==> src/rtl/mem_ctrl.sv <==
// Byte-serial memory controller: splits fetch and load/store accesses into RAM byte cycles.
// Optional macro IO_STALL_EN holds IO-space writes while the IO output buffer is full.
module mem_ctrl #(
  parameter int          ADDR_LEN = 32,
  parameter int          DATA_LEN = 32,
  parameter logic [31:0] IO_BASE  = 32'h0003_0000
) (
  input  logic                clk,
  input  logic                rst,
  input  logic                rollback,
  input  logic                ena_from_if,
  input  logic [ADDR_LEN-1:0] addr_from_if,
  output logic                ok_to_if,
  output logic [DATA_LEN-1:0] data_to_if,
  input  logic                ena_from_ls,
  input  logic [ADDR_LEN-1:0] addr_from_ls,
  input  logic [DATA_LEN-1:0] data_from_ls,
  input  logic                wr_flag_from_ls,
  input  logic [2:0]          size_from_ls,
  output logic                ok_to_ls,
  output logic [DATA_LEN-1:0] data_to_ls,
  input  logic [7:0]          mem_din,
  output logic [7:0]          mem_dout,
  output logic [ADDR_LEN-1:0] mem_a,
  output logic                mem_wr,
  input  logic                io_buffer_full
);

  typedef enum logic [1:0] {IDLE = 2'd0, IF_READ = 2'd1, LS_READ = 2'd2, LS_WRITE = 2'd3} state_t;

  state_t              r_state;
  logic [2:0]          r_cnt, r_len, r_ls_size;
  logic [ADDR_LEN-1:0] r_base, r_ls_addr;
  logic [DATA_LEN-1:0] r_ls_data, r_buf;
  logic                r_ls_wr, r_ls_pending, r_ena_ls_d;

  logic                w_ls_rise, w_ls_req, w_ls_wr;
  logic [ADDR_LEN-1:0] w_ls_addr, w_next_a;
  logic [DATA_LEN-1:0] w_ls_data, w_buf_next;
  logic [2:0]          w_ls_size, w_cnt_inc;
  logic [1:0]          w_rd_idx;
  logic                w_stall_first, w_stall_next;

  function automatic logic [DATA_LEN-1:0] place_byte(input logic [7:0] b, input logic [1:0] idx);
    return DATA_LEN'(b) << {idx, 3'b000};
  endfunction

  function automatic logic [7:0] byte_of(input logic [DATA_LEN-1:0] d, input logic [1:0] idx);
    return 8'(d >> {idx, 3'b000});
  endfunction

  // Request decode: a fresh LS pulse is usable in the same cycle it arrives.
  always_comb begin
    w_ls_rise  = ena_from_ls & ~r_ena_ls_d;
    w_ls_req   = r_ls_pending | w_ls_rise;
    w_ls_addr  = w_ls_rise ? addr_from_ls    : r_ls_addr;
    w_ls_data  = w_ls_rise ? data_from_ls    : r_ls_data;
    w_ls_wr    = w_ls_rise ? wr_flag_from_ls : r_ls_wr;
    w_ls_size  = w_ls_rise ? size_from_ls    : r_ls_size;
    w_cnt_inc  = r_cnt + 3'd1;
    w_next_a   = r_base + ADDR_LEN'(w_cnt_inc);
    w_rd_idx   = r_cnt[1:0] - 2'd1;
    w_buf_next = r_buf | place_byte(mem_din, w_rd_idx);
`ifdef IO_STALL_EN
    w_stall_first = io_buffer_full && (w_ls_addr >= ADDR_LEN'(IO_BASE));
    w_stall_next  = io_buffer_full && ((mem_wr ? w_next_a : mem_a) >= ADDR_LEN'(IO_BASE));
`else
    w_stall_first = 1'b0 & io_buffer_full;
    w_stall_next  = 1'b0;
`endif
  end

  // Main FSM with registered RAM-side and client-side outputs.
  always_ff @(posedge clk or posedge rst) begin
    if (rst) begin
      r_state      <= IDLE;
      r_cnt        <= 3'd0;
      r_len        <= 3'd0;
      r_base       <= '0;
      r_buf        <= '0;
      r_ls_addr    <= '0;
      r_ls_data    <= '0;
      r_ls_size    <= 3'd0;
      r_ls_wr      <= 1'b0;
      r_ls_pending <= 1'b0;
      r_ena_ls_d   <= 1'b0;
      ok_to_if     <= 1'b0;
      data_to_if   <= '0;
      ok_to_ls     <= 1'b0;
      data_to_ls   <= '0;
      mem_dout     <= 8'd0;
      mem_a        <= '0;
      mem_wr       <= 1'b0;
    end else begin
      r_ena_ls_d <= ena_from_ls;
      ok_to_if   <= 1'b0;
      ok_to_ls   <= 1'b0;
      if (w_ls_rise) begin
        r_ls_pending <= 1'b1;
        r_ls_addr    <= addr_from_ls;
        r_ls_data    <= data_from_ls;
        r_ls_wr      <= wr_flag_from_ls;
        r_ls_size    <= size_from_ls;
      end
      case (r_state)
        IDLE: begin
          r_cnt    <= 3'd0;
          r_buf    <= '0;
          mem_wr   <= 1'b0;
          mem_a    <= '0;
          mem_dout <= 8'd0;
          if (w_ls_req) begin
            r_ls_pending <= 1'b0;
            r_base       <= w_ls_addr;
            r_len        <= w_ls_size;
            mem_a        <= w_ls_addr;
            if (w_ls_wr) begin
              r_state  <= LS_WRITE;
              mem_wr   <= ~w_stall_first;
              mem_dout <= w_ls_data[7:0];
            end else begin
              r_state <= LS_READ;
            end
          end else if (ena_from_if && !rollback) begin
            r_state <= IF_READ;
            r_base  <= addr_from_if;
            r_len   <= 3'd4;
            mem_a   <= addr_from_if;
          end else begin
            r_state <= IDLE;
          end
        end
        IF_READ, LS_READ: begin
          // Read data lags the address by one cycle, so byte k lands while cnt == k+1.
          if (r_state == IF_READ && rollback) begin
            r_state <= IDLE;
            mem_a   <= '0;
          end else if (r_cnt == r_len) begin
            r_state <= IDLE;
            mem_a   <= '0;
            if (r_state == IF_READ) begin
              ok_to_if   <= 1'b1;
              data_to_if <= w_buf_next;
            end else begin
              ok_to_ls   <= 1'b1;
              data_to_ls <= w_buf_next;
            end
          end else begin
            if (r_cnt != 3'd0) begin
              r_buf <= w_buf_next;
            end
            r_cnt <= w_cnt_inc;
            mem_a <= w_next_a;
          end
        end
        LS_WRITE: begin
          if (!mem_wr) begin
            mem_wr <= ~w_stall_next;
          end else if (w_cnt_inc == r_len) begin
            r_state  <= IDLE;
            ok_to_ls <= 1'b1;
            mem_wr   <= 1'b0;
            mem_a    <= '0;
            mem_dout <= 8'd0;
          end else begin
            r_cnt    <= w_cnt_inc;
            mem_a    <= w_next_a;
            mem_dout <= byte_of(r_ls_data, w_cnt_inc[1:0]);
            mem_wr   <= ~w_stall_next;
          end
        end
        default: begin
          r_state <= IDLE;
          mem_wr  <= 1'b0;
          mem_a   <= '0;
        end
      endcase
    end
  end

endmodule

==> config.mk <==
export PLATFORM = ihp-sg13g2
export DESIGN_NAME = mem_ctrl
export DESIGN_NICKNAME = d
export VERILOG_FILES = /design/src/rtl/mem_ctrl.sv
export SDC_FILE = /design/constraint.sdc
export NUM_CORES = 1
export LEC_CHECK = 0
export BUFFER_PORTS_ARGS = -buffer_cell sg13g2_buf_4
export CAP_MARGIN = 30
export CORE_MARGIN = 20
export CORE_UTILIZATION = 40
export CTS_BUF_LIST = sg13g2_buf_8 sg13g2_buf_16
export CTS_CLUSTER_DIAMETER = 30
export DETAILED_ROUTE_END_ITERATION = 10
export PLACE_DENSITY = 0.57
export SETUP_SLACK_MARGIN = 0.2
export SYNTH_ARGS = -nofsm -noshare
export SYNTH_HDL_FRONTEND = slang
export SYNTH_SLANG_ARGS = --single-unit
==> constraint.sdc <==
create_clock -name clk -period 5.94 [get_ports clk]
set_input_delay 0 -clock clk [delete_from_list [all_inputs] [get_ports clk]]
set_output_delay 0 -clock clk [all_outputs]
set_load 0.005 [all_outputs]
---- Word-level counts from Yosys, hierarchy flattened ----
Index checks and enable logic that the tools add are counted.
storage, ports and cells
  register bits ........................... 249
  bits in latches ......................... 0
  RAM bits ................................ 0
  memory bits (read-only) ................. 0
  bits of input ports ..................... 114
  output and inout bits ................... 107
  word-level logic and storage cells ...... 113
  memories kept ........................... 0
cells by class
  $add $sub $neg .......................... 3
  multipliers ............................. 0
  div/mod/pow operators ................... 0
  $lt $le $gt $ge ......................... 0
  eq/ne operators ......................... 12
  shift-type cells ........................ 2
  muxes and demuxes ....................... 55
  bitwise logic cells ..................... 6
  reduce and logical (&&, ||, !) cells .... 16
operators by type and width
  operator                                       count
  2-to-1 mux 32 bit                              12
  one-hot mux 32 bit (3 select lines)            1
  one-hot mux 32 bit (2 select lines)            1
  2-to-1 mux 8 bit                               5
  adder 32 x 3 -> 32 bit                         1
  OR 32 bit                                      1
  << shifter 8 x 5 -> 32 bit                     1
  >> shifter 32 x 5 -> 8 bit                     1
  2-to-1 mux 3 bit                               7
  2-to-1 mux 1 bit                               19
  one-hot mux 8 bit (2 select lines)             1
  AND reduction 4 bit                            4
  inequality test 2 bit (second input constant)  6
  2-to-1 mux 2 bit                               5
  one-hot mux 3 bit (3 select lines)             1
  equality test 3 bit                            2
  one-hot mux 2 bit (3 select lines)             1
  nonzero test 2 bit                             3
  equality test 2 bit (second input constant)    2
  one-hot mux 1 bit (2 select lines)             2
  AND reduction 2 bit                            2
  adder 3 x 1 -> 3 bit (second input constant)   1
  inequality test 3 bit (second input constant)  1
  NOT 1 bit                                      3
  10 further kinds                               11

---- Logic depth before layout (Yosys ltp) ----
Gate-level depths: netlist of run 1.
  word-level depth ........................ 7
  depth in mapped cells ................... 11
  mapped depth without buffers ............ 6

---- Least setup slack after synthesis of run 1 ----
Ideal clock, no wire load.
  kind .................................... register to register
  from .................................... reg r_cnt[1]
  to ...................................... reg mem_a[31]
  data arrival time ....................... 1.166 ns
  data required time ...................... 5.813 ns
  slack ................................... 4.647 ns
  stages on the path, launching flop included .. 11
  buffers on the path ..................... 4
  period minus slack after synthesis ...... 1.293 ns
  cell sequence ........................... dfrbpq_1 buf_8 and2_1 buf_4 a221oi_1 and3_1 buf_8 buf_16 nand3_1 xor2_1 o21ai_1
on the way
  longest elaborated chain between the ends .. 5
  elaborated cells on any way between the ends .. 9
ends and longest elaborated chain
  element                                                        line      text
  start: declaration                                             32        logic [2:0] r_cnt, r_len, r_ls_size;
  start signal: assignment                                       152       r_cnt <= w_cnt_inc;
  start signal: assignment                                       166       r_cnt <= w_cnt_inc;
  adder 3 x 1 -> 3 bit                                           60        w_cnt_inc = r_cnt + 3'd1;
  adder 32 x 3 -> 32 bit or equality test 3 bit (tied branches)  61, 159
  2-to-1 mux 32 bit (on tied branches)                           159, 138
  2-to-1 mux 32 bit (on tied branches)                           157, 135
  one-hot mux 32 bit (3 select lines) *                          105       case (r_state)
  end signal: assignment                                         116       mem_a <= w_ls_addr;
  end signal: assignment                                         153       mem_a <= w_next_a;
  end signal: assignment                                         167       mem_a <= w_next_a;
  end: declaration                                               24        output logic [ADDR_LEN-1:0] mem_a,
Mark *: on every way between the ends. The rest lies on a longest branch, timed or not. The select of a mux whose other input is x is not followed.
A chain may end at the register's enable or synchronous reset.

---- Final worst setup path of run 1 ----
  from .................................... reg r_len[2]
  to ...................................... reg data_to_ls[22]
on the way
  longest elaborated chain between the ends .. 2
ends and longest elaborated chain
  element                        line  text
  start: declaration             32
  start signal: assignment       115   r_len <= w_ls_size;
  equality test 3 bit            138   end else if (r_cnt == r_len) begin
  AND reduction 4 bit (no line)  n/a
  end signal: assignment         146   data_to_ls <= w_buf_next;
  end: declaration               21    output logic [DATA_LEN-1:0] data_to_ls,
No other way between the ends.

==> flow_summary.yaml, run 1 <==
synth:
  synth.avg_cell_area_um2: 18.6
  synth_seq_area_share_pct: 57.6
  synth.area.mux_share_pct: 7.61
  synth_comb_area_leader: "compound AO/OA/AOI/OAI gates"
  synth-warning-count: 1
  synth_compound_area_share_pct: 15.6
  synth.distinct_cells: 35
  synth-seq-cells: 249
  netlist_area_um2: 21200
  syn_nets: 1254
  synth_cells: 1140
  yosys.area_share.simple_pct: 11.0
  synth_xor_area_share_pct: 2.19
global_route:
  grt_antenna_before_repair: 0
  grt-busiest-layer: "Metal2"
  grt_pass1_wl_um: 72600
  grt_use_metal3_pct: 13.7
  grt_util_metal2_pct: 21.1
  track_usage_pct: 8.49
  grt_max_degree: 17
  use_metal4_pct: 0
  grt-ovfl-total: 0
  grt_pass1_vias: 10400
clocking:
  worst_skew_pair.late_latency_ns: 0.39
  cts_max_level: 4
  cts_sinks: 249
  post-cts-setup-buffers: 0
  cts_buffers: 94
  clock_path_buffers: 3
  cts_root_buffer: "buf_8"
  clk_pin_slew_ns: 0.02
  cts_tree: "done"
die:
  die_h_um: 270
  nWellTaps: 0
  start_util_pct: 40.7
  ioPinCount: 221
  die_w_um: 270
  core_um2: 52000
  dieArea_um2: 72900
  core.rowCount: 60
cells_and_area:
  finalInstanceArea_um2: 30900
  area_growth_pct: 45.8
  diodes: 0
  nets: 1705
  fin_util_pct: 59.3
  layout-drive-gt1-share_pct: 21.5
  final_cells: 1641
worst_setup_path:
  max_stage_delay_ns: 0.28
  crit_fanout: 8
  endpoint_kind: "flip-flop"
  crit_path_cell_trace: "xnor2_1 > nand3_1 > inv_1 > nand2_1 > buf_1 > buf_1 > buf_1 > buf_1 > buf_1 > o21ai_1"
  worstSetupPathType: "reg2reg"
  cpMostUsedCell: "buf_1"
  startpoint_type: "flip-flop"
  critPathBufInv: 6
  cpLargestDelayFamily: "buffers and inverters"
  r2r_cells: 10
  crit_cells: 10
  arrival_ns: 2.34
  cp.required_ns: 6.20
  critPathSlowestCell: "dfrbpq_1"
sta:
  rsz0062_at_grt: "no"
  holdWs_ns: 0.0230
  finalSetupViolations: 0
  fin_skew_ns: 0.00551
  hold_viol_final: 0
  drv_fanout: 1
  maxSlewViolCount: 0
  min_period_ns: 2.08
  period_share_pct: 35.1
  slew_headroom_pct: 78.5
  clock.fmax_mhz: 480
  worst_slew_pin_slew_ns: 0.540
  fin_setup_tns_ns: 0
routing:
  viasPerCell: 5.86
  wirelength_um: 47600
  route.vias.total: 9621
  drc: 0
  avgRoutedWirePerCell_um: 29.0
  ant_nets: 0
  first_pass_iters: 4
  first_iter_violations: 337
placed_design:
  io_buffers: 219
  dp_hpwl_um: 35500
  place_inst: 1393
  gp_congestion: 0.541
  dpl_cell_area_um2: 24300
power:
  p_sw_share_pct: 23.5
  leakage_nw: 1640
  pwr-share-comb_pct: 20.7
  ir_drop_uv: 7560
  p_switching_w: 0.00197
  p_clk_share_pct: 39.8
  p_int_w: 0.00643
  seq_power_share_pct: 39.5
  p_per_area_nw_per_um2: 272
run_status:
  failed_checks: "max-fanout violations"
  outcome: "finished, violations left"
worst_hold_path:
  hold_depth: 5
  min-delay-path-class: "in2reg"
job:
  maxCapViolCount: 0
## worst min-delay path, delay by kind of cell
kind	cells	cell delay, ns
buffers and inverters	1	0.06
AOI/OAI and AO/OA	2	0.18
muxes	1	0.10
and+or+nand+nor	1	0.04
## synth_stat cells, drive strengths merged
cell	number	area share, %
inv	61	1.6
nand4	5	0.26
xnor2	13	0.89
nand3	17	0.73
xor2	19	1.3
nand3b	1	0.060
or3	2	0.12
and2	9	0.39
a221oi	4	0.27
or2	5	0.21
a22oi	30	1.5
a21o	34	2.0
nand2b	2	0.086
dfrbpq	249	58
buf	90	4.4
nor2b	6	0.26
a21oi	165	7.1
nor2	101	3.5
and4	3	0.21
nor3	12	0.62
nand2	114	3.9
mux4	8	1.4
mux2	72	6.2
o21ai	108	4.6
and3	5	0.30
nor4	5	0.36
## power by group through the flow
stage | combinational (W) | clock [W] | sequential (W)
after global placement | 0.00168 | 0 | 0.00333
after floorplan | 0.00108 | 0 | 0.00327
after global routing | 0.00193 | 0.00345 | 0.00337
after detailed placement | 0.00171 | 0 | 0.00333
after CTS | 0.00177 | 0.00337 | 0.00332
final | 0.00174 | 0.00334 | 0.00332
## cells by family (layout without fill, tap and decap cells)
| group | after synthesis | count (layout) |
|---|---|---|
| muxes | 80 | 80 |
| buffers and inverters | 151 | 652 |
| DFF | 249 | 249 |
| AOI/OAI and AO/OA | 341 | 341 |
| xor gates and xnor gates | 32 | 32 |
| and+or+nand+nor | 287 | 287 |
## sequential cells by signal, summed over array words and instances (netlist names)
| name | count |
|---|---|
| r_base | 32 |
| r_ls_data | 32 |
| r_cnt | 3 |
| r_ls_pending | 1 |
| ok_to_ls | 1 |
| data_to_ls | 32 |
| r_ls_size | 3 |
| mem_a | 32 |
| r_state | 2 |
| data_to_if | 32 |
| r_ls_addr | 32 |
| ok_to_if | 1 |
| r_len | 3 |
| mem_dout | 8 |
| r_buf | 32 |
| mem_wr | 1 |
| r_ena_ls_d | 1 |
| r_ls_wr | 1 |
## worst paths after layout
path,startpoint,to,slack (ns)
max in group asynchronous,rst,r_ls_data[23]$_DFFE_PP0P_,4.02
worst min-delay path,addr_from_if[5],r_base[5]$_DFFE_PP0P_,0.02
worst max-delay path,r_len[2]$_DFFE_PP0P_,data_to_ls[22]$_DFFE_PP0P_,3.86
worst max register to register,r_len[2]$_DFFE_PP0P_,data_to_ls[22]$_DFFE_PP0P_,3.86
min in group asynchronous,rst,r_ls_addr[17]$_DFF_PP0_,0.31
worst min register to register,r_buf[16]$_DFFE_PP0P_,r_buf[16]$_DFFE_PP0P_,0.28
## area by class of cell
type / instances / area (um^2)
flip-flops and latches: 249 / 12200
repair buffers: 445 / 5740
clock inverters: 37 / 227
clock buffers: 109 / 4660
inverters: 61 / 332
multi-input cells: 740 / 7710
fillers: 2575 / 21200
## timing repair
| action | in CTS | in global routing |
|---|---|---|
| resized for setup | 0 | 0 |
| hold endpoints to repair | 246 | 0 |
| hold buffers | 102 | 0 |
| endpoints found under the setup margin | 0 | 0 |
## per-layer routing
| metal | part of all wire, % | wire (um) |
|---|---|---|
| Metal5 | 0.0042 | 2 |
| Metal4 | 0.86 | 409 |
| Metal3 | 44 | 21100 |
| Metal2 | 55 | 26100 |
## placed cells by master (no fill, tap or decap), types with 34 or more instances in the layout
cell type,instances
buf_16,96
mux2_1,72
nand2_1,112
nor2_1,100
dlygate4sd3_1,102
buf_1,124
a21o_1,34
dfrbpq_1,249
inv_1,84
a21oi_1,163
buf_4,219
o21ai_1,108
## metrics by stage
stage          worst slack [ns]  power (W)
2_1_floorplan              1.52    0.00434
3_3_place_gp               3.99    0.00502
3_5_place_dp               3.93    0.00504
4_1_cts                    3.94    0.00846
5_1_grt                    3.68    0.00876
6_report                   3.86    0.00841
No activity file was read; power rests on OpenSTA's default activity.
==> inputs of run 2 (changes only) <==
==> constraint.sdc (replaced) <==
create_clock -name clk -period 2.1 [get_ports clk]
set_input_delay 0 -clock clk [delete_from_list [all_inputs] [get_ports clk]]
set_output_delay 0 -clock clk [all_outputs]
set_load 0.005 [all_outputs]
==> run 2 against run 1 <==
Against the previous run: the run still ends with max-fanout violations unresolved; wire length rose by 0.50%; global-route usage increased by 0.059 points; die area unchanged; register-to-register slack lost 3.5 ns; via count rose by 0.70%; flip-flop and latch count unchanged; largest cell class unchanged.
==> flow_summary.yaml, run 2 (synthesized netlist as in run 1, its figures left out) <==
routing:
  metal3WireLength_um: 21400
  avgRoutedWirePerCell_um: 28.9
  first_iter_violations: 361
  viasPerCell: 5.85
  ant_nets: 0
  drc: 0
  wirelength_um: 47900
  route.vias.total: 9688
  metal4_length_um: 635
  drt-metal2-wl_um: 25800
  first_pass_iters: 4
  top_layer: "Metal4"
sta:
  clock.fmax_mhz: 580
  maxSlewViolCount: 0
  slew_headroom_pct: 82.1
  drv_fanout: 1
  period_share_pct: 82.2
  worst_slew_pin_slew_ns: 0.449
  min_period_ns: 1.73
  fin_skew_ns: 0.0313
  finalSetupViolations: 0
  hold_viol_final: 0
  rsz0062_at_grt: "no"
  holdWs_ns: 0.0199
  fin_setup_tns_ns: 0
die:
  core.rowCount: 60
  die_h_um: 270
  dieArea_um2: 72900
  ioPinCount: 221
  die_w_um: 270
  nWellTaps: 0
  start_util_pct: 40.7
  core_um2: 52000
worst_setup_path:
  worstSetupPathType: "reg2reg"
  cpMostUsedCell: "buf_1"
  crit_fanout: 8
  startpoint_type: "flip-flop"
  r2r-end: "data_to_if[16]$_DFFE_PP0P_"
  startpoint: "r_cnt[1]$_DFFE_PP0P_"
  endpoint: "data_to_if[16]$_DFFE_PP0P_"
  crit_path_cell_trace: "buf_1 > xnor2_1 > nand3_1 > inv_1 > and2_2 > buf_1 > buf_1 > nor2_1 > a21oi_1"
  critPathSlowestCell: "nand3_1"
  endpoint_kind: "flip-flop"
  r2r_cells: 9
  max_stage_delay_ns: 0.23
  arrival_ns: 2.01
  cp.required_ns: 2.39
  timing.rr.start: "r_cnt[1]$_DFFE_PP0P_"
  r2r_setup_slack_ns: 0.37
cells_and_area:
  diodes: 0
  final_cell_mix: "249 x dfrbpq_1, 220 x buf_4, 163 x a21oi_1"
  fill_cells: 2571
  fin_util_pct: 59.7
  multi_input_area_um2: 7710
  layout-drive-gt1-share_pct: 22.6
  area_growth_pct: 46.7
  final_common_cell: "dfrbpq_1"
  nets: 1716
  seq_area_um2: 12200
global_route:
  grt_pass1_vias: 10300
  grt_antenna_before_repair: 0
  grt_pass1_wl_um: 73100
  grt_max_degree: 17
  grt-ovfl-total: 0
  track_usage_pct: 8.55
placed_design:
  io_buffers: 219
  gp_congestion: 0.544
  dp_hpwl_um: 35700
power:
  p_per_area_nw_per_um2: 770
  leakage_nw: 1630
  ir_drop_uv: 24200
clocking:
  cts_max_level: 4
  clk_pin_slew_ns: 0.02
  cts_root_buffer: "buf_8"
  cts_tree: "done"
  cts_buffers: 92
  cts_sinks: 249
  clock_path_buffers: 3
  worst_skew_pair.late_latency_ns: 0.41
run_status:
  outcome: "finished, violations left"
  failed_checks: "max-fanout violations"
job:
  maxCapViolCount: 0
worst_hold_path:
  min-delay-path-class: "in2reg"
run 2: changes by cell type in the layout (fill, tap and decap cells not counted), sizes merged:
| cell | previous run | this run |
|---|---|---|
| inv | 98 | 99 |
| buf | 452 | 467 |
| dlygate4sd3 | 102 | 100 |
run 2: final cells by class:
| class | count | share of cell area (%) |
|---|---|---|
| flip-flops and latches | 249 | 39.3 |
| multi-input cells | 740 | 24.8 |
| clock buffers | 109 | 15.0 |
| inverters | 61 | 1.09 |
| clock inverters | 38 | 0.853 |
| repair buffers | 458 | 18.9 |
run 2: worst min-delay path by stage:
stage | from | end | slack, ns | cells past startpoint
floorplan | ena_from_ls | r_ena_ls_d$_DFF_PP0_ | 0.03 | 0
global placement | ena_from_ls | r_ena_ls_d$_DFF_PP0_ | 0.10 | 1
detailed placement | ena_from_ls | r_ena_ls_d$_DFF_PP0_ | 0.10 | 1
CTS | addr_from_if[19] | r_base[19]$_DFFE_PP0P_ | 0.001 | 5
global route | addr_from_if[20] | mem_a[20]$_DFFE_PP0P_ | 0.003 | 6
finish | addr_from_if[30] | r_base[30]$_DFFE_PP0P_ | 0.02 | 5
run 2: layer usage:
layer	up-vias	global-route usage [%]
Metal5	-	0
Metal4	0	0
Metal3	103	13.7
Metal2	4472	21.3
Metal1	5113	-
run 2: worst max-delay path: cells and delay by family, from the launching register on:
kind | cells | cell delay [ns]
AO/OA/AOI/OAI | 1 | 0.06
XOR/XNOR | 1 | 0.15
buffers and inverters | 4 | 0.71
flip-flops | 1 | 0.20
AND/OR/NAND/NOR | 3 | 0.48
run 2: what timing repair did:
item                       4_1_cts  5_1_grt
setup buffers                    0        2
hold buffers                    98        2
resized for setup                0        3
setup endpoints to repair        0       12
hold endpoints to repair       250        2
run 2: where the power goes:
| part | switching [W] | internal (W) | total, W |
|---|---|---|---|
| combinational | 0.00254 | 0.00248 | 0.00501 |
| clock | 0.00236 | 0.00714 | 0.00950 |
| sequential | 0.000727 | 0.00866 | 0.00938 |
run 2: stage by stage:
| stage | power, W | cells | worst slack, ns | area [um^2] |
|---|---|---|---|---|
| after global routing | 0.0249 | 1655 | 0.203 | 31100 |
| after floorplan | 0.0122 | 1140 | 0.797 | 21200 |
| final | 0.0239 | 1655 | 0.375 | 31100 |
| after detailed placement | 0.0143 | 1406 | 0.344 | 24500 |
| after CTS | 0.0240 | 1651 | 0.349 | 31000 |
| after global placement | 0.0142 | 1406 | 0.398 | 24500 |
==> inputs of run 3 (changes only) <==
--- a/config.mk
+++ b/config.mk
@@ -5,6 +5,7 @@
 export SDC_FILE = /design/constraint.sdc
 export NUM_CORES = 1
 export LEC_CHECK = 0
+export ABC_AREA = 1
 export BUFFER_PORTS_ARGS = -buffer_cell sg13g2_buf_4
 export CAP_MARGIN = 30
 export CORE_MARGIN = 20
@@ -12,7 +13,7 @@
 export CTS_BUF_LIST = sg13g2_buf_8 sg13g2_buf_16
 export CTS_CLUSTER_DIAMETER = 30
 export DETAILED_ROUTE_END_ITERATION = 10
-export PLACE_DENSITY = 0.57
+export PLACE_DENSITY = 0.58
 export SETUP_SLACK_MARGIN = 0.2
 export SYNTH_ARGS = -nofsm -noshare
 export SYNTH_HDL_FRONTEND = slang
==> constraint.sdc (replaced) <==
create_clock -name clk -period 1.6 [get_ports clk]
set_input_delay 0 -clock clk [delete_from_list [all_inputs] [get_ports clk]]
set_output_delay 0 -clock clk [all_outputs]
set_load 0.005 [all_outputs]
==> run 3 against run 2 <==
Against the previous run: the run ends with max-fanout violations, negative setup slack unresolved; global-route usage is 0.99 points higher; core utilization is 9.8 points higher; critical endpoint is now r_cnt[1]$_DFFE_PP0P_; synthesized cell count is 2.7% lower.
==> flow_summary.yaml, run 3 <==
placed_design:
  io_buffers: 219
  dp_hpwl_um: 35800
  place_inst: 1477
  gp_congestion: 0.540
synth:
  synth_common_cells: "249 x dfrbpq_1, 157 x nand2_1, 133 x a21oi_1, 102 x inv_1, 88 x mux2_1"
  synth-seq-cells: 249
  synth-warning-count: 1
  synth_top_cell_by_area: "dfrbpq_1"
  yosysMostFrequentCell: "dfrbpq_1"
  netlist_area_um2: 20200
  synth.area.top_cells: "dfrbpq_1 60%, mux2_1 7.9%, a21oi_1 6.0%"
  synth-main-ff-cell: "dfrbpq_1"
  synth.distinct_cells: 27
  synth_seq_area_share_pct: 60.3
  synth_cells: 1109
  netlist.area_leader.share_pct: 60.3
  synth.avg_cell_area_um2: 18.3
  syn_nets: 1223
sta:
  min_period_ns: 3.04
  hold_viol_final: 0
  fin_setup_tns_ns: -54.77
  rsz0062_at_grt: "yes"
  drv_fanout: 1
  period_share_pct: 190
  slew_headroom_pct: 86.9
  postLayoutSetupSlackWorst_ns: -1.44
  fin_skew_ns: 0.00937
  clock.fmax_mhz: 329
  worst_slew_pin_slew_ns: 0.329
  finalSetupViolations: 61
  maxSlewViolCount: 0
routing:
  drc: 0
  ant_nets: 0
  first_pass_iters: 4
  wirelength_um: 53400
  viasPerCell: 5.59
  avgRoutedWirePerCell_um: 28.6
  first_iter_violations: 445
  route.vias.total: 10500
worst_setup_path:
  crit_fanout: 5
  worstSetupPathType: "reg2reg"
  r2r_setup_slack_ns: -1.44
  startpoint_type: "flip-flop"
  arrival_ns: 3.30
  max_stage_delay_ns: 0.22
  cpMostUsedCell: "buf_1"
  cp.required_ns: 1.86
  cpLargestDelayFamily: "buffers and inverters"
  critPathBufInv: 35
  critPathSlowestCell: "dfrbpq_2"
  endpoint_kind: "flip-flop"
die:
  start_util_pct: 41.1
  core_um2: 49300
  nWellTaps: 0
  die_h_um: 265
  dieArea_um2: 70200
  ioPinCount: 221
  die_w_um: 265
  core.rowCount: 58
clocking:
  cts_max_level: 4
  cts_tree: "done"
  clock_path_buffers: 3
  cts_sinks: 249
  cts_buffers: 87
  cts_root_buffer: "buf_8"
  clk_pin_slew_ns: 0.02
  worst_skew_pair.late_latency_ns: 0.39
power:
  ir_drop_uv: 14800
  leakage_nw: 1340
  p_per_area_nw_per_um2: 993
cells_and_area:
  final_common_cell: "dfrbpq_1"
  area_growth_pct: 69.0
  layout-drive-gt1-share_pct: 32.9
  final_cell_mix: "247 x dfrbpq_1, 231 x buf_4, 220 x buf_1"
  diodes: 0
  final_cells: 1868
  nets: 1927
global_route:
  grt-ovfl-total: 0
  grt_antenna_before_repair: 0
  grt_pass1_wl_um: 77700
  grt_max_degree: 17
  track_usage_pct: 9.55
  grt_pass1_vias: 11000
worst_hold_path:
  min-delay-path-class: "in2reg"
run_status:
  failed_checks: "max-fanout violations, negative setup slack"
  outcome: "finished, violations left"
job:
  maxCapViolCount: 0
## run 3: cell types whose count changed after synthesis, sizes merged, moves of 8 or more
cell,previous run,this run
a22oi,30,47
nor2,101,82
o21ai,108,54
buf,90,60
mux2,72,88
and2,9,1
nand2,114,163
mux4,8,0
xor2,19,0
nand2b,2,18
xnor2,13,5
inv,61,103
a21oi,165,134
nand3,17,48
## run 3: repair_timing
| item | CTS | global route |
|---|---|---|
| gates resized for setup | 144 | 161 |
| pin swaps | 35 | 32 |
| setup buffers | 100 | 36 |
| gates cloned | 0 | 0 |
| hold buffers | 111 | 0 |
| endpoints found under the setup margin | 130 | 181 |
| hold endpoints to repair | 210 | 0 |
## run 3: cells by family after synthesis
family / Yosys count / share of synthesized area (%)
simple gates: 333 / 13.1
compound gates: 271 / 13.2
flops: 249 / 60.3
buf+inv: 163 / 5.18
mux: 88 / 7.89
xor+xnor: 5 / 0.359
## run 3: final cells by class
cell class              instances  area [um^2]
flip-flops and latches        249        12200
inverters                     103          628
repair buffers                675         9020
clock inverters                39          274
fillers                      2077        15000
clock buffers                 105         4570
multi-input cells             697         7510
## run 3: metal layers
metal   wire length, um  vias up  global-route usage, %
Metal4             1630        0                  0.390
Metal1                -     5426                      -
Metal5                0        -                      0
Metal2            28400     4789                   23.2
Metal3            23300      236                   15.4
## run 3: stage by stage
step | power (W) | hold slack, ns | worst slack [ns] | util (%) | instance area (um^2)
2_1_floorplan | 0.0157 | 0.0322 | -0.870 | - | 20300
3_3_place_gp | 0.0191 | 0.103 | -0.842 | 50.1 | 24700
3_5_place_dp | 0.0192 | 0.103 | -0.901 | 50.1 | 24700
4_1_cts | 0.0327 | 0.0174 | -0.906 | 67.0 | 33000
5_1_grt | 0.0353 | 0.0429 | -1.61 | 69.4 | 34200
6_report | 0.0340 | 0.0483 | -1.44 | 69.4 | 34200
## run 3: worst paths after layout
check                                           from                         end  cells past startpoint
setup / recovery                r_cnt[0]$_DFFE_PP0P_        r_cnt[1]$_DFFE_PP0P_                     39
hold / removal                           ena_from_if        mem_a[1]$_DFFE_PP0P_                      6
setup reg to reg                r_cnt[0]$_DFFE_PP0P_        r_cnt[1]$_DFFE_PP0P_                     39
hold reg to reg            data_to_ls[5]$_DFFE_PP0P_   data_to_ls[5]$_DFFE_PP0P_                      2
max in group asynchronous                        rst  data_to_ls[20]$_DFFE_PP0P_                      6
min in group asynchronous                        rst  data_to_ls[17]$_DFFE_PP0P_                      3
## run 3: worst min-delay path, delay by kind of cell
family | cells | cell delay (ns)
simple gates | 1 | 0.06
buf+inv | 2 | 0.16
compound gates | 3 | 0.19
## run 3: report_power, final
part	internal [W]	switching [W]	total (W)
Combinational	0.00487	0.00455	0.00942
Clock	0.00920	0.00309	0.0123
Sequential	0.0114	0.000867	0.0123
